### src/rtl/serial_subtractor.sv
// Digit-serial unsigned subtractor computing a - b - bin, DIGIT bits per clock,
// with a start/busy/done handshake. Define SERIAL_SUBTRACTOR_SAT_EN to clamp underflow results to zero.
module serial_subtractor #(
    parameter int WIDTH = 8,
    parameter int DIGIT = 1
) (
    input  logic             clk,
    input  logic             rst,
    input  logic             start,
    input  logic [WIDTH-1:0] a,
    input  logic [WIDTH-1:0] b,
    input  logic             bin,
    output logic             busy,
    output logic             done,
    output logic [WIDTH-1:0] diff,
    output logic             bout,
    output logic             zero
);

    localparam int N  = WIDTH / DIGIT;
    localparam int CW = $clog2(N + 1);
    localparam logic [CW-1:0] LAST_DIG = CW'(N - 1);

    typedef enum logic [1:0] {
        IDLE = 2'd0,
        RUN  = 2'd1,
        DONE = 2'd2
    } state_t;

    state_t             state_q, state_d;
    logic [WIDTH-1:0]   a_q, b_q, res_q;
    logic               borrow_q;
    logic [CW-1:0]      cnt_q;
    logic [WIDTH-1:0]   diff_q, diff_d;
    logic               bout_q, bout_d;
    logic               zero_q, zero_d;

    logic               load;
    logic               finish;
    logic [DIGIT:0]     dig_sub;
    logic [WIDTH+DIGIT-1:0] res_cat;
    logic [WIDTH-1:0]   res_shift;

    // One extra bit on the digit difference: its MSB is the borrow into the next digit.
    assign dig_sub   = {1'b0, a_q[DIGIT-1:0]} - {1'b0, b_q[DIGIT-1:0]} - {{DIGIT{1'b0}}, borrow_q};
    assign res_cat   = {dig_sub[DIGIT-1:0], res_q};
    assign res_shift = res_cat[WIDTH+DIGIT-1:DIGIT];

    always_comb begin
        state_d = state_q;
        load    = 1'b0;
        finish  = 1'b0;
        case (state_q)
            IDLE: begin
                if (start) begin
                    load    = 1'b1;
                    state_d = RUN;
                end
            end
            RUN: begin
                if (cnt_q == LAST_DIG) begin
                    finish  = 1'b1;
                    state_d = DONE;
                end
            end
            DONE: begin
                if (start) begin
                    load    = 1'b1;
                    state_d = RUN;
                end else begin
                    state_d = IDLE;
                end
            end
            default: state_d = IDLE;
        endcase
    end

    always_comb begin
        bout_d = dig_sub[DIGIT];
`ifdef SERIAL_SUBTRACTOR_SAT_EN
        diff_d = dig_sub[DIGIT] ? '0 : res_shift;
`else
        diff_d = res_shift;
`endif
        zero_d = (diff_d == '0);
    end

    always_ff @(posedge clk) begin
        if (rst) begin
            state_q  <= IDLE;
            a_q      <= '0;
            b_q      <= '0;
            res_q    <= '0;
            borrow_q <= 1'b0;
            cnt_q    <= '0;
            diff_q   <= '0;
            bout_q   <= 1'b0;
            zero_q   <= 1'b1;
        end else begin
            state_q <= state_d;
            if (load) begin
                a_q      <= a;
                b_q      <= b;
                borrow_q <= bin;
                cnt_q    <= '0;
            end else if (state_q == RUN) begin
                a_q      <= a_q >> DIGIT;
                b_q      <= b_q >> DIGIT;
                res_q    <= res_shift;
                borrow_q <= dig_sub[DIGIT];
                cnt_q    <= cnt_q + CW'(1);
            end
            if (finish) begin
                diff_q <= diff_d;
                bout_q <= bout_d;
                zero_q <= zero_d;
            end
        end
    end

    assign busy = (state_q == RUN);
    assign done = (state_q == DONE);
    assign diff = diff_q;
    assign bout = bout_q;
    assign zero = zero_q;

endmodule

### config.mk
export PLATFORM = asap7
export DESIGN_NAME = serial_subtractor
export DESIGN_NICKNAME = d
export VERILOG_FILES = /design/src/rtl/serial_subtractor.sv
export SDC_FILE = /design/constraint.sdc
export NUM_CORES = 1
export LEC_CHECK = 0
export ABC_CLOCK_PERIOD_IN_PS = 230
export BUFFER_PORTS_ARGS = -buffer_cell BUFx2_ASAP7_75t_R
export CAP_MARGIN = 20
export CORE_UTILIZATION = 49
export CORNER = TC
export CTS_CLUSTER_SIZE = 30
export DETAILED_ROUTE_END_ITERATION = 10
export PLACE_DENSITY_LB_ADDON = 0.08
export SLEW_MARGIN = 15
export SYNTH_ARGS = -nofsm -noshare
export SYNTH_HDL_FRONTEND = slang
export SYNTH_SLANG_ARGS = --single-unit
### constraint.sdc
# times in ps, capacitances in fF
create_clock -name clk -period 230 [get_ports clk]
set_clock_uncertainty 20 [all_clocks]
set_input_delay 23 -clock clk [delete_from_list [all_inputs] [get_ports clk]]
set_output_delay 23 -clock clk [all_outputs]
set_load 10 [all_outputs]
Word level (Yosys, flattened, before mapping)
Cells that the tools add are included.
{ "op_classes": {"n_reduce_logical": 7, "bitwise_logic": 1, "muxes": 14, "add_sub_neg": 3, "eq_ne": 5} }
{ "ops": {"columns": ["op", "n"], "rows": [
  ["two-way mux 8 bit", 4],
  ["logical NOT 8 bit", 1],
  ["two-way mux 1 bit", 7],
  ["one-hot mux 2 bit (3 select lines)", 1],
  ["adder 4 x 1 -> 4 bit (second input constant)", 1],
  ["equality test 4 x 3 -> 1 bit (second input constant)", 1],
  ["two-way mux 2 bit", 2],
  ["AND reduction 2 bit", 2],
  ["OR reduction 2 bit", 2],
  ["equality test 2 x 1 -> 1 bit (second input constant)", 1],
  ["equality test 2 bit (second input constant)", 1],
  ["logical NOT 2 bit", 1],
  ["inequality test 2 x 1 -> 1 bit (second input constant)", 1],
  ["inequality test 2 bit (second input constant)", 1],
  ["nonzero test 2 bit", 1],
  ["subtractor 1 x 1 -> 2 bit", 1],
  ["subtractor 2 x 1 -> 2 bit", 1],
  ["inverter 1 bit", 1]
]} }
{ "totals": {"ff_bits": 41, "input_bits": 20} }

Depth between registers and ports, before layout
Gate-level depths: netlist (run 1).
{ "depth": {"word_depth": 5, "ltp_mapped": 5, "depth_no_buf": 5} }

Worst setup path after synthesis (run 1)
OpenSTA, ideal clock, no wires.
{ "synth_timing": {"kind": "reg2reg", "from": "reg state_q[0]", "to": "reg res_q[7]", "path_buffers": 1, "setup_slack_ps": -23.8, "path_stages_with_launch": 6, "t_arrival_ps": 213.3, "path_cell_list": "DFFHQNx1 BUFx3 INVx3 NAND2x1 INVx1 OA211x2"} }
{ "synth_lines": {"columns": ["item", "line", "rtl"], "rows": [
  ["from (decl)", "30", "state_t state_q, state_d;"],
  ["from (signal assigned)", "100", "state_q <= state_d;"],
  ["equality test 2 x 1 -> 1 bit", null, null],
  ["net busy", "13", "output logic busy,"],
  ["AND reduction 2 bit (no line)", null, null],
  ["to (signal assigned)", "109", "res_q <= res_shift;"],
  ["to (decl)", "31", "logic [WIDTH-1:0] a_q, b_q, res_q;"]
]} }
The timed path passes the listed nets, and every way through them passes these cells.
A chain may end at the register's enable or synchronous reset.

Worst setup path after layout (run 1)
{ "layout_timing": {"from": "reg state_q[1]", "to": "out done"} }
{ "layout_via": {"elab_chain_len": 1} }
{ "layout_rtl": {"columns": ["item", "line", "rtl"], "rows": [
  ["equality test 2 bit", "122", "assign done = (state_q == DONE);"],
  ["to (decl)", "14", "output logic done,"]
]} }
Every way passes these cells.

==> run metrics, run 1 <==
IO buf count 31; DP HPWL ~390 µm; crit path kind register to output port; H-tree Lvls 2; Worst setup SP type register; Synth top area share 40.9%; adder-cell share of the synthesized area 0.716%; DRT iter0 DRCs 62; Placed Area 32.7 µm²; Die Ht between 9 and 10 µm; internal reg-to-reg setup slack -14 ps; share of layout cells above drive strength 1 52.8%; slew margin rel. 75.6%; main combinational cell family by area after synthesis compound AO/OA/AOI/OAI gates; Mapped Nets ~250; Comb pwr share 24.7%; max_cap viols 0; Syn-to-layout area delta 37.2%; DRC viols 0; dominant cell type by area after synthesis DFFHQNx1; net switching fraction of the power 27.6%; worst slew pin tran 78.1 ps; Final Hold Vio Count 0; worst vdd ir between 3 and 4 mV; placed insts ~310; Die ar. 92.7 µm²; drt wl/cell 1.71 µm; fmax about 4100 MHz; Initial Util between 50% and 60%; commonest non-fill, non-tap cell in the layout BUFx2; violated checks negative setup slack; Clk pwr share 24.4%; commonest non-fill, non-tap cells in the layout 73 x BUFx2, 40 x INVx1, 40 x DFFHQNx1; # IOs 32; TritonCTS clock tree built; final cell count without fillers 380; clk sinks 40; row count 27; status complete, but fails checks; RSZ-0062 raised after global routing yes; synthesized-area fraction occupied by xor and xnor cells 0%; routed wl M4 approximately 71 µm; Pint approximately 0.32 mW; number of distinct library cells after synthesis 28; pwr dens roughly 11,000 nW/µm²; top sig layer M5; simple logic cell fraction of the synthesized area between 15 and 20%; Slew Viols, Final 0; Flop pwr share about half; TritonRoute pass-1 iters 4; Vias between 2,000 and 2,500; Clk Latency, worst-skew pair ~55 ps; wl on M2 228 µm; YS warnings 1; via/cell ratio ~6.6; fin worst setup slack -15.8 ps; Post-Syn Area roughly 29 µm²; Core ar. roughly 55 µm²; Fillers 279; die span in x just under 10 µm; CP Capture Type output port; Worst Path Required approximately 190 ps; Clock Pin Slew Worst Setup and Hold Paths about 37 ps; M3 WL approximately 330 µm; post-synthesis register bit count 40; GP Congestion approximately 0.52; fin nets 346; final wirelength 651 µm; Synth Instances about 230; CP Max Fanout 3; Antenna diodes 0; Pleak 38.0 nW; Hold Path Class input pin to register; root buffer cell BUFx2; Worst Path Arrival around 200 ps; first-pass GRT wire length just over 1000 µm; Compound-Gate Fraction of Synth Area about 28%; vias in the first global route roughly 2,400; endpoints failing setup 12; total gr overflow 0; TritonCTS buffer count 5; Finished Cell Area between 30 and 40 µm²; Period minus WS final approximately 250 ps; DRT antenna net count 0; fin crit share 107%; sw power around 0.12 mW; largest net degree at the start of global routing 22; Area contributors post-synth DFFHQNx1 41%, OA211x2 9.0%, INVx1 6.4%; Seq/Total Area, Yosys between 40 and 50%; GRT Overall Usage approximately 8.9%; Synth Area per Inst approximately 0.13 µm²; Clock Tree Buf Depth 2; Setup WS pre-CTS -25.0 ps
[cell families after synthesis]
kind of cell	after synthesis
compound gates	68
fa+ha+maj	1
buf+inv	64
flops	40
simple gates	55
[metal layers]
layer / GRT usage [%] / up-vias
M2: 18.3 / 1314
M7: 0 / -
M1: - / 1001
M5: 2.60 / 0
M4: 3.58 / 24
M3: 18.9 / 157
M6: 0 / 0
[final timing paths]
path | startpoint | end | cells past startpoint
max | state_q[1] | done | 4
min | b[7] | b_q[7] | 5
max reg2reg | borrow_q | zero | 5
min reg2reg | b_q[5] | b_q[5] | 1
[synthesized netlist by cell type]
master	instances
BUFx3	2
AND4x1	1
NOR2x1	1
OR4x1	1
AND2x2	16
FAx1	1
NOR3x1	1
AO21x1	18
OR5x1	10
AND3x1	5
INVx3	1
OR3x2	1
BUFx2	17
OA21x2	6
BUFx6f	1
AOI221x1	1
AO32x1	15
INVx2	1
OAI21x1	1
AOI211x1	2
INVx1	42
AO31x2	2
AND5x1	1
OR3x1	13
DFFHQNx1	40
OA211x2	22
OA31x2	1
NAND2x1	5
[flip-flops by register name (all words and copies together) (netlist names)]
register and count:
a_q 8, b_q 8, diff 8, res_q 7, cnt_q 4, state_q 2, borrow_q 1, bout 1
zero 1
[per-stage QoR]
| step | util, % | TNS, ps | hold slack, ps | total power, mW |
|---|---|---|---|---|
| floorplan | - | -61.8 | -1.31 | 0.301 |
| global placement | 59.4 | -44.2 | 20.0 | 0.320 |
| detailed placement | 59.4 | -76.3 | 20.3 | 0.320 |
| CTS | 70.1 | -53.8 | 7.04 | 0.443 |
| global route | 71.0 | -180 | 7.04 | 0.459 |
| finish | 71.0 | -85.8 | 10.1 | 0.447 |
[repair_timing]
item / CTS / global route
endpoints found under the hold margin: 19 / 0
setup buffers: 16 / 4
hold buffers: 39 / 0
resized for setup: 19 / 8
cloned: 1 / 2
setup endpoints to repair: 25 / 25
pin swaps: 5 / 16
[power groups by stage]
stage	registers [mW]	clock network (mW)	logic, mW
3_3_place_gp	0.236	0	0.0838
4_1_cts	0.227	0.110	0.106
3_5_place_dp	0.236	0	0.0839
2_1_floorplan	0.235	0	0.0660
5_1_grt	0.228	0.116	0.116
6_report	0.227	0.109	0.111
[critical path, cell delays in order (launching register included)]
cell	delay, ps
DFFHQNx1	71
INVx2	19
BUFx6f	20
AND2x4	19
BUFx12f	19
[cell type report]
class	instances	area (µm²)	area share, %
sequential	40	11.7	29.8
clock buffer	7	0.598	1.53
multi-input combinational	127	13.9	35.6
timing repair buffer	107	9.30	23.8
clock inverter	1	0.0729	0.186
inverter	44	2.00	5.11
tap	54	1.57	4.03
No activity file was read; power rests on OpenSTA's default activity.
==> run 2: changes to the inputs <==
ABC_AREA = 1   (was unset)
==> run 2 against run 1 <==
  * The run still ends with negative setup slack unresolved
  * Sequential share of layout area down 2.2 points
  * Critical path depth up 3
  * Final cell count up 3.9%
  * Setup slack worse by 0.27 ps
  * Clock power about the same
  * Via count down 11%
  * First-iteration DRC count down 40%
  * Critical endpoint is now zero
  * Highest routed layer unchanged
==> run metrics, run 2 <==
share of synthesized registers carrying an async set or reset 0% (unchanged); final wirelength 541 µm (-17%); placed insts 339 (+8.3%); post-synthesis register bit count 40 (unchanged); Worst path most repeated cell BUFx6f; Seq/Total Area, Yosys 38.3% (-2.6 points); reg2reg end zero; max_cap viols 0 (unchanged); first-pass GRT wire length 906 µm (-13%); Pleak 39.3 nW (+3.4%); Slew Viols, Final 0 (unchanged); TritonRoute pass-1 iters 3 (-1); Synth Instances 237 (+3.9%); commonest non-fill, non-tap cell in the layout BUFx2; die span in x 9.88 µm (+2.6%); TritonCTS clock tree built; number of distinct library cells after synthesis 26 (-7.1%); Antenna diodes 0 (unchanged); DRC viols 0 (unchanged); YS warnings 1 (unchanged); drt wl/cell 1.37 µm (-20%); status complete, but fails checks; violated checks negative setup slack; endpoints failing setup 36 (+24); DRT antenna net count 0 (unchanged); hold endpoint borrow_q; worst slew pin tran 73.6 ps (-4.46 ps); CP Max Fanout 6 (+3); reg2reg start state_q[0]; GP Congestion 0.510 (-1.3%); Final Power 0.483 mW (+8.1%); IO buf count 31 (unchanged); Worst Path Required 251 ps (+64 ps); Die ar. 97.7 µm² (+5.4%); H-tree Lvls 2 (unchanged); fin nets 359 (+3.8%); fmax 4060 MHz (-0.11%); CP max-delay cell DFFHQNx2; GRT Overall Usage 7.09% (-1.9 points); root buffer cell BUFx2; Synth top area share 38.3% (-2.6 points); Worst Hold Path Cells 5 (unchanged); fin worst setup slack -16.1 ps (-0.268 ps); Die Ht 9.88 µm (+2.6%); Synth Flop Type DFFHQNx1; most common cell in the netlist DFFHQNx1; DRT iter0 DRCs 37 (-40%); Synth top cells by count 40 x DFFHQNx1, 34 x NAND2x1, 33 x INVx1; Clk Latency, worst-skew pair 55 ps (about the same); Worst path max stage delay 83 ps (+12 ps); Vias 2,216 (-11%); largest net degree at the start of global routing 26 (+18%); dominant cell type by area after synthesis DFFHQNx1; commonest non-fill, non-tap cells in the layout 69 x BUFx2, 39 x DFFHQNx1, 31 x INVx1; Area contributors post-synth DFFHQNx1 38%, NAND2x1 9.8%, AOI21x1 7.3%; RSZ-0062 raised after global routing yes; slew margin rel. 77.0% (+1.4 points); share of layout cells above drive strength 1 51.3% (-1.4 points); total gr overflow 0 (unchanged); Clock Pin Slew Worst Setup and Hold Paths 38 ps (about the same); Initial Util 51.4% (-0.29 points); internal reg-to-reg setup slack -16 ps (-2 ps); final core occ 71.4% (+0.40 points); Worst setup SP type register; row count 28 (+3.7%); vias in the first global route 2,165 (-7.9%); Core ar. 59.2 µm² (+7.4%); clk sinks 40 (unchanged); Worst Path Arrival 267 ps (+64 ps); via/cell ratio 5.61 (-15%); Final Hold Vio Count 0 (unchanged); r2r worst-path depth 7 (+2); DP HPWL 374 µm (-4.0%); Syn-to-layout area delta 38.8%; worst vdd ir 2.74 mV (-16%); TritonCTS buffer count 5 (unchanged); hold_sp bin; fin crit share 107% (+0.12 points); CP Capture Type register; crit path kind register to register; Period minus WS final 246 ps (+0.268 ps); Hold Path Class input pin to register; Synth Area per Inst 0.128 µm² (+2.7%); Mapped Nets 258 (+3.6%); crit path cell chain INVx4, BUFx6f, NAND2x2, NOR3x1, BUFx6f, AOI21x1, NAND2x1; Clock Tree Buf Depth 2 (unchanged); final cell count without fillers 395 (+3.9%); Post-Syn Area 30.4 µm² (+6.8%); pwr dens 11,400 nW/µm² (+0.11%); # IOs 32 (unchanged)
==> run 2: cell types whose count changed after synthesis, moves of 7 or more <==
cell     previous run  this run
AND2x2             16         5
OAI21x1             1        12
AO32x1             15         0
BUFx2              17         5
OR5x1              10         0
NOR2x2              0         8
OA211x2            22         0
NAND2x1             5        34
INVx1              42        33
OA21x2              6        15
AOI21x1             0        19
NOR2x1              1         8
==> run 2: routing by layer <==
metal / track usage (%) / up-vias / wire [µm]
M7: 0 / - / 0
M6: 0 / 0 / 0
M5: 2.37 / 0 / 18
M4: 2.65 / 21 / 37
M3: 14.9 / 67 / 284
M2: 14.4 / 1175 / 201
M1: - / 953 / -
==> run 2: how the worst max path moves through the flow <==
stage                     startpoint   end  depth (start not counted)
final                     state_q[0]  zero                          7
after floorplan             borrow_q  zero                          7
after detailed placement      b_q[0]  zero                          7
after global placement        b_q[0]  zero                          7
after global routing      state_q[0]  zero                          7
after CTS                 state_q[0]  done                          4
==> run 2: worst max-delay path: cells and delay by family, from the launching register on <==
family | cells | cell delay, ps
flip-flops | 1 | 83
buffers and inverters | 3 | 61
AND/OR/NAND/NOR | 3 | 54
AO/OA/AOI/OAI | 1 | 13
==> run 2: cell families (layout without fill, tap and decap cells) <==
group / Yosys count / in the layout / synth area share [%]
compound gates: 70 / 70 / 25.5
fa+ha+maj: 1 / 1 / 0.670
buf+inv: 50 / 152 / 10.6
flops: 40 / 40 / 38.3
simple gates: 76 / 76 / 24.9
==> run 2: what timing repair did <==
action,CTS,global route
cloned,0,2
setup buffers,9,3
hold buffers,34,0
resized for setup,14,26
endpoints found under the setup margin,15,40
pin swaps,4,10
hold endpoints to repair,28,0
==> run 2: final cells by class <==
class,instances,area (µm²)
timing repair buffer,106,9.90
sequential,40,11.7
tap,56,1.63
inverter,38,1.84
clock buffer,8,0.671
fill,315,16.9
multi-input combinational,147,16.5
==> run 2: where the power goes <==
part	internal, mW	leakage (nW)	total [mW]	switching (mW)
logic	0.0770	29.7	0.148	0.0712
clock network	0.0421	0.682	0.108	0.0662
registers	0.220	8.97	0.227	0.00654
==> run 2: through the flow <==
| stage | setup WS (ps) | area, µm² | hold WS, ps | setup TNS, ps |
|---|---|---|---|---|
| detailed placement | -8.30 | 36.2 | 29.7 | -43.4 |
| CTS | -14.8 | 40.6 | 0.362 | -275 |
| global placement | -5.03 | 36.2 | 29.6 | -21.1 |
| finish | -16.1 | 42.3 | 1.41 | -356 |
| global route | -24.9 | 42.3 | 0.0411 | -632 |
| floorplan | -19.2 | 31.0 | 9.71 | -159 |
==> run 3: changes to the inputs <==
ABC_CLOCK_PERIOD_IN_PS = 270   (was 230)
CTS_BUF_LIST = BUFx2_ASAP7_75t_R BUFx4_ASAP7_75t_R BUFx8_ASAP7_75t_R   (was unset)
clock period = 270 ps   (was 230 ps; I/O delays follow)
==> run 3 against run 2 <==
  * Sequential power is 15% lower
  * Register-to-register slack better by 30 ps
  * Design area is 13% lower
  * Critical path depth is 3 lower
  * Wire length is 12% lower
  * Global-route usage is 0.65 points lower
  * Critical path type is now register to output port
  * The flow now finishes without violations
  * Clock power is 23% lower
  * Non-clock buffer count is 42 lower
==> run metrics, run 3 (synthesis gave the netlist of run 2 again) <==
max_cap viols 0 (unchanged); fmax just under 4000 MHz; GP Congestion 0.514 (+0.77%); Syn-to-layout area delta 20.2%; Worst setup SP type register; Initial Util 51.4% (unchanged); placed insts 318 (-6.2%); worst slew pin tran 103 ps (+29.1 ps); DRT iter0 DRCs 44 (+19%); status finished clean; Pleak 30.8 nW (-22%); root buffer cell BUFx2; GRT Overall Usage 6.43% (-0.65 points); CP Max Fanout 21 (+15); Vias 2,011 (-9.3%); Antenna diodes 0 (unchanged); clk sinks 40 (unchanged); # IOs 32 (unchanged); Die Ht 9.88 µm (unchanged); die span in x 9.88 µm (unchanged); via/cell ratio 5.68 (+1.3%); drt wl/cell 1.34 µm (-1.8%); H-tree Lvls 2 (unchanged); crit path from state_q[1]; TritonCTS clock tree built; M3 WL 233 µm (-18%); Worst Path Required 223 ps (-28 ps); Die ar. 97.7 µm² (unchanged); reg2reg start state_q[0]; crit path kind register to output port; DRT antenna net count 0 (unchanged); Slew Viols, Final 0 (unchanged); IO buf count 31 (unchanged); TritonRoute pass-1 iters 3 (unchanged); commonest non-fill, non-tap cells in the layout 58 x BUFx2, 39 x DFFHQNx1, 34 x NAND2x1; fin nets 318 (-11%); DP HPWL 334 µm (-11%); fin crit share a little over nine tenths; final core occ 61.8% (-9.6 points); reg2reg end b_q[4]; first-pass GRT wire length 822 µm (-9.3%); vias in the first global route 1,980 (-8.5%); Setup crit end busy; final cell count without fillers 354 (-10%); commonest non-fill, non-tap cell in the layout BUFx2; routed wl M4 30 µm (-19%); Clock Tree Buf Depth 2 (unchanged); pwr dens 10,200 nW/µm² (-11%); internal reg-to-reg setup slack 14 ps (+30 ps); final wirelength 476 µm (-12%); Worst Path Arrival 212 ps (-55 ps); Worst Hold Path Cells 4 (-1); RSZ-0062 raised after global routing no; largest net degree at the start of global routing 26 (unchanged); row count 28 (unchanged); wl on M2 189 µm (-6.0%); CP Capture Type output port; TritonCTS buffer count 5 (unchanged); total gr overflow 0 (unchanged); Clock Pin Slew Worst Setup and Hold Paths 38 ps (about the same); Clk Latency, worst-skew pair 54 ps (about the same); Period minus WS final ~260 ps; Core ar. 59.2 µm² (unchanged); worst vdd ir 2.45 mV (-10%); endpoints failing setup 0 (-100%); share of layout cells above drive strength 1 38.6% (-13 points); r2r worst-path depth 6 (-1); Hold Path Class input pin to register; DRC viols 0 (unchanged); Final Hold Vio Count 0 (unchanged); slew margin rel. 67.9% (-9.1 points)
run 3: how the worst min path moves through the flow:
| stage | startpoint | end | slack [ps] |
|---|---|---|---|
| global route | a[1] | a_q[1] | 0.2 |
| detailed placement | a[0] | a_q[0] | 33 |
| finish | a[5] | a_q[5] | 2 |
| global placement | a[0] | a_q[0] | 33 |
| CTS | a[4] | a_q[4] | 0.2 |
| floorplan | a[0] | a_q[0] | 14 |
run 3: repair_timing:
action | in CTS | in global routing
gates cloned | 1 | 0
gates resized for setup | 5 | 2
hold buffers | 20 | 3
setup buffers | 4 | 0
pin swaps | 1 | 0
setup endpoints to repair | 14 | 6
hold endpoints to repair | 12 | 3
run 3: area by class of cell:
class,count,area [µm²]
clock inverters,2,0.131
multi-input cells,148,15.7
well taps,56,1.63
flip-flops and latches,40,11.7
inverters,38,1.81
fillers,319,22.6
clock buffers,6,0.437
repair buffers,64,5.22
run 3: power breakdown:
group,switching (mW),internal [mW],total (mW)
sequential,0.00545,0.188,0.193
clock,0.0582,0.0251,0.0832
combinational,0.0514,0.0451,0.0966
run 3: per-stage QoR:
step / instance area, µm² / TNS, ps / hold WS [ps] / total power, mW / setup slack, ps
after floorplan: 30.4 / 0 / 13.7 / 0.278 / 19.9
after global placement: 33.5 / -76.2 / 33.2 / 0.287 / -9.63
after global routing: 36.6 / 0 / 0.225 / 0.385 / 3.03
final: 36.6 / 0 / 2.26 / 0.373 / 11.2
after detailed placement: 33.5 / -132 / 33.0 / 0.287 / -15.1
after CTS: 36.3 / 0 / 0.218 / 0.374 / 5.01
run 3: metal layers:
| metal | global-route usage (%) | part of all wire (%) | vias up |
|---|---|---|---|
| M5 | 2.67 | 4.6 | 0 |
| M1 | - | - | 872 |
| M2 | 12.9 | 40 | 1060 |
| M7 | 0 | 0 | - |
| M3 | 13.2 | 49 | 56 |
| M6 | 0 | 0 | 0 |
| M4 | 2.56 | 6.3 | 23 |
run 3: worst max-delay path, cell delays in order, from the launching register on:
cell and delay [ps]:
DFFHQNx1 65, INVx2 17, NOR2x2 16, BUFx12f 25, BUFx4f 29
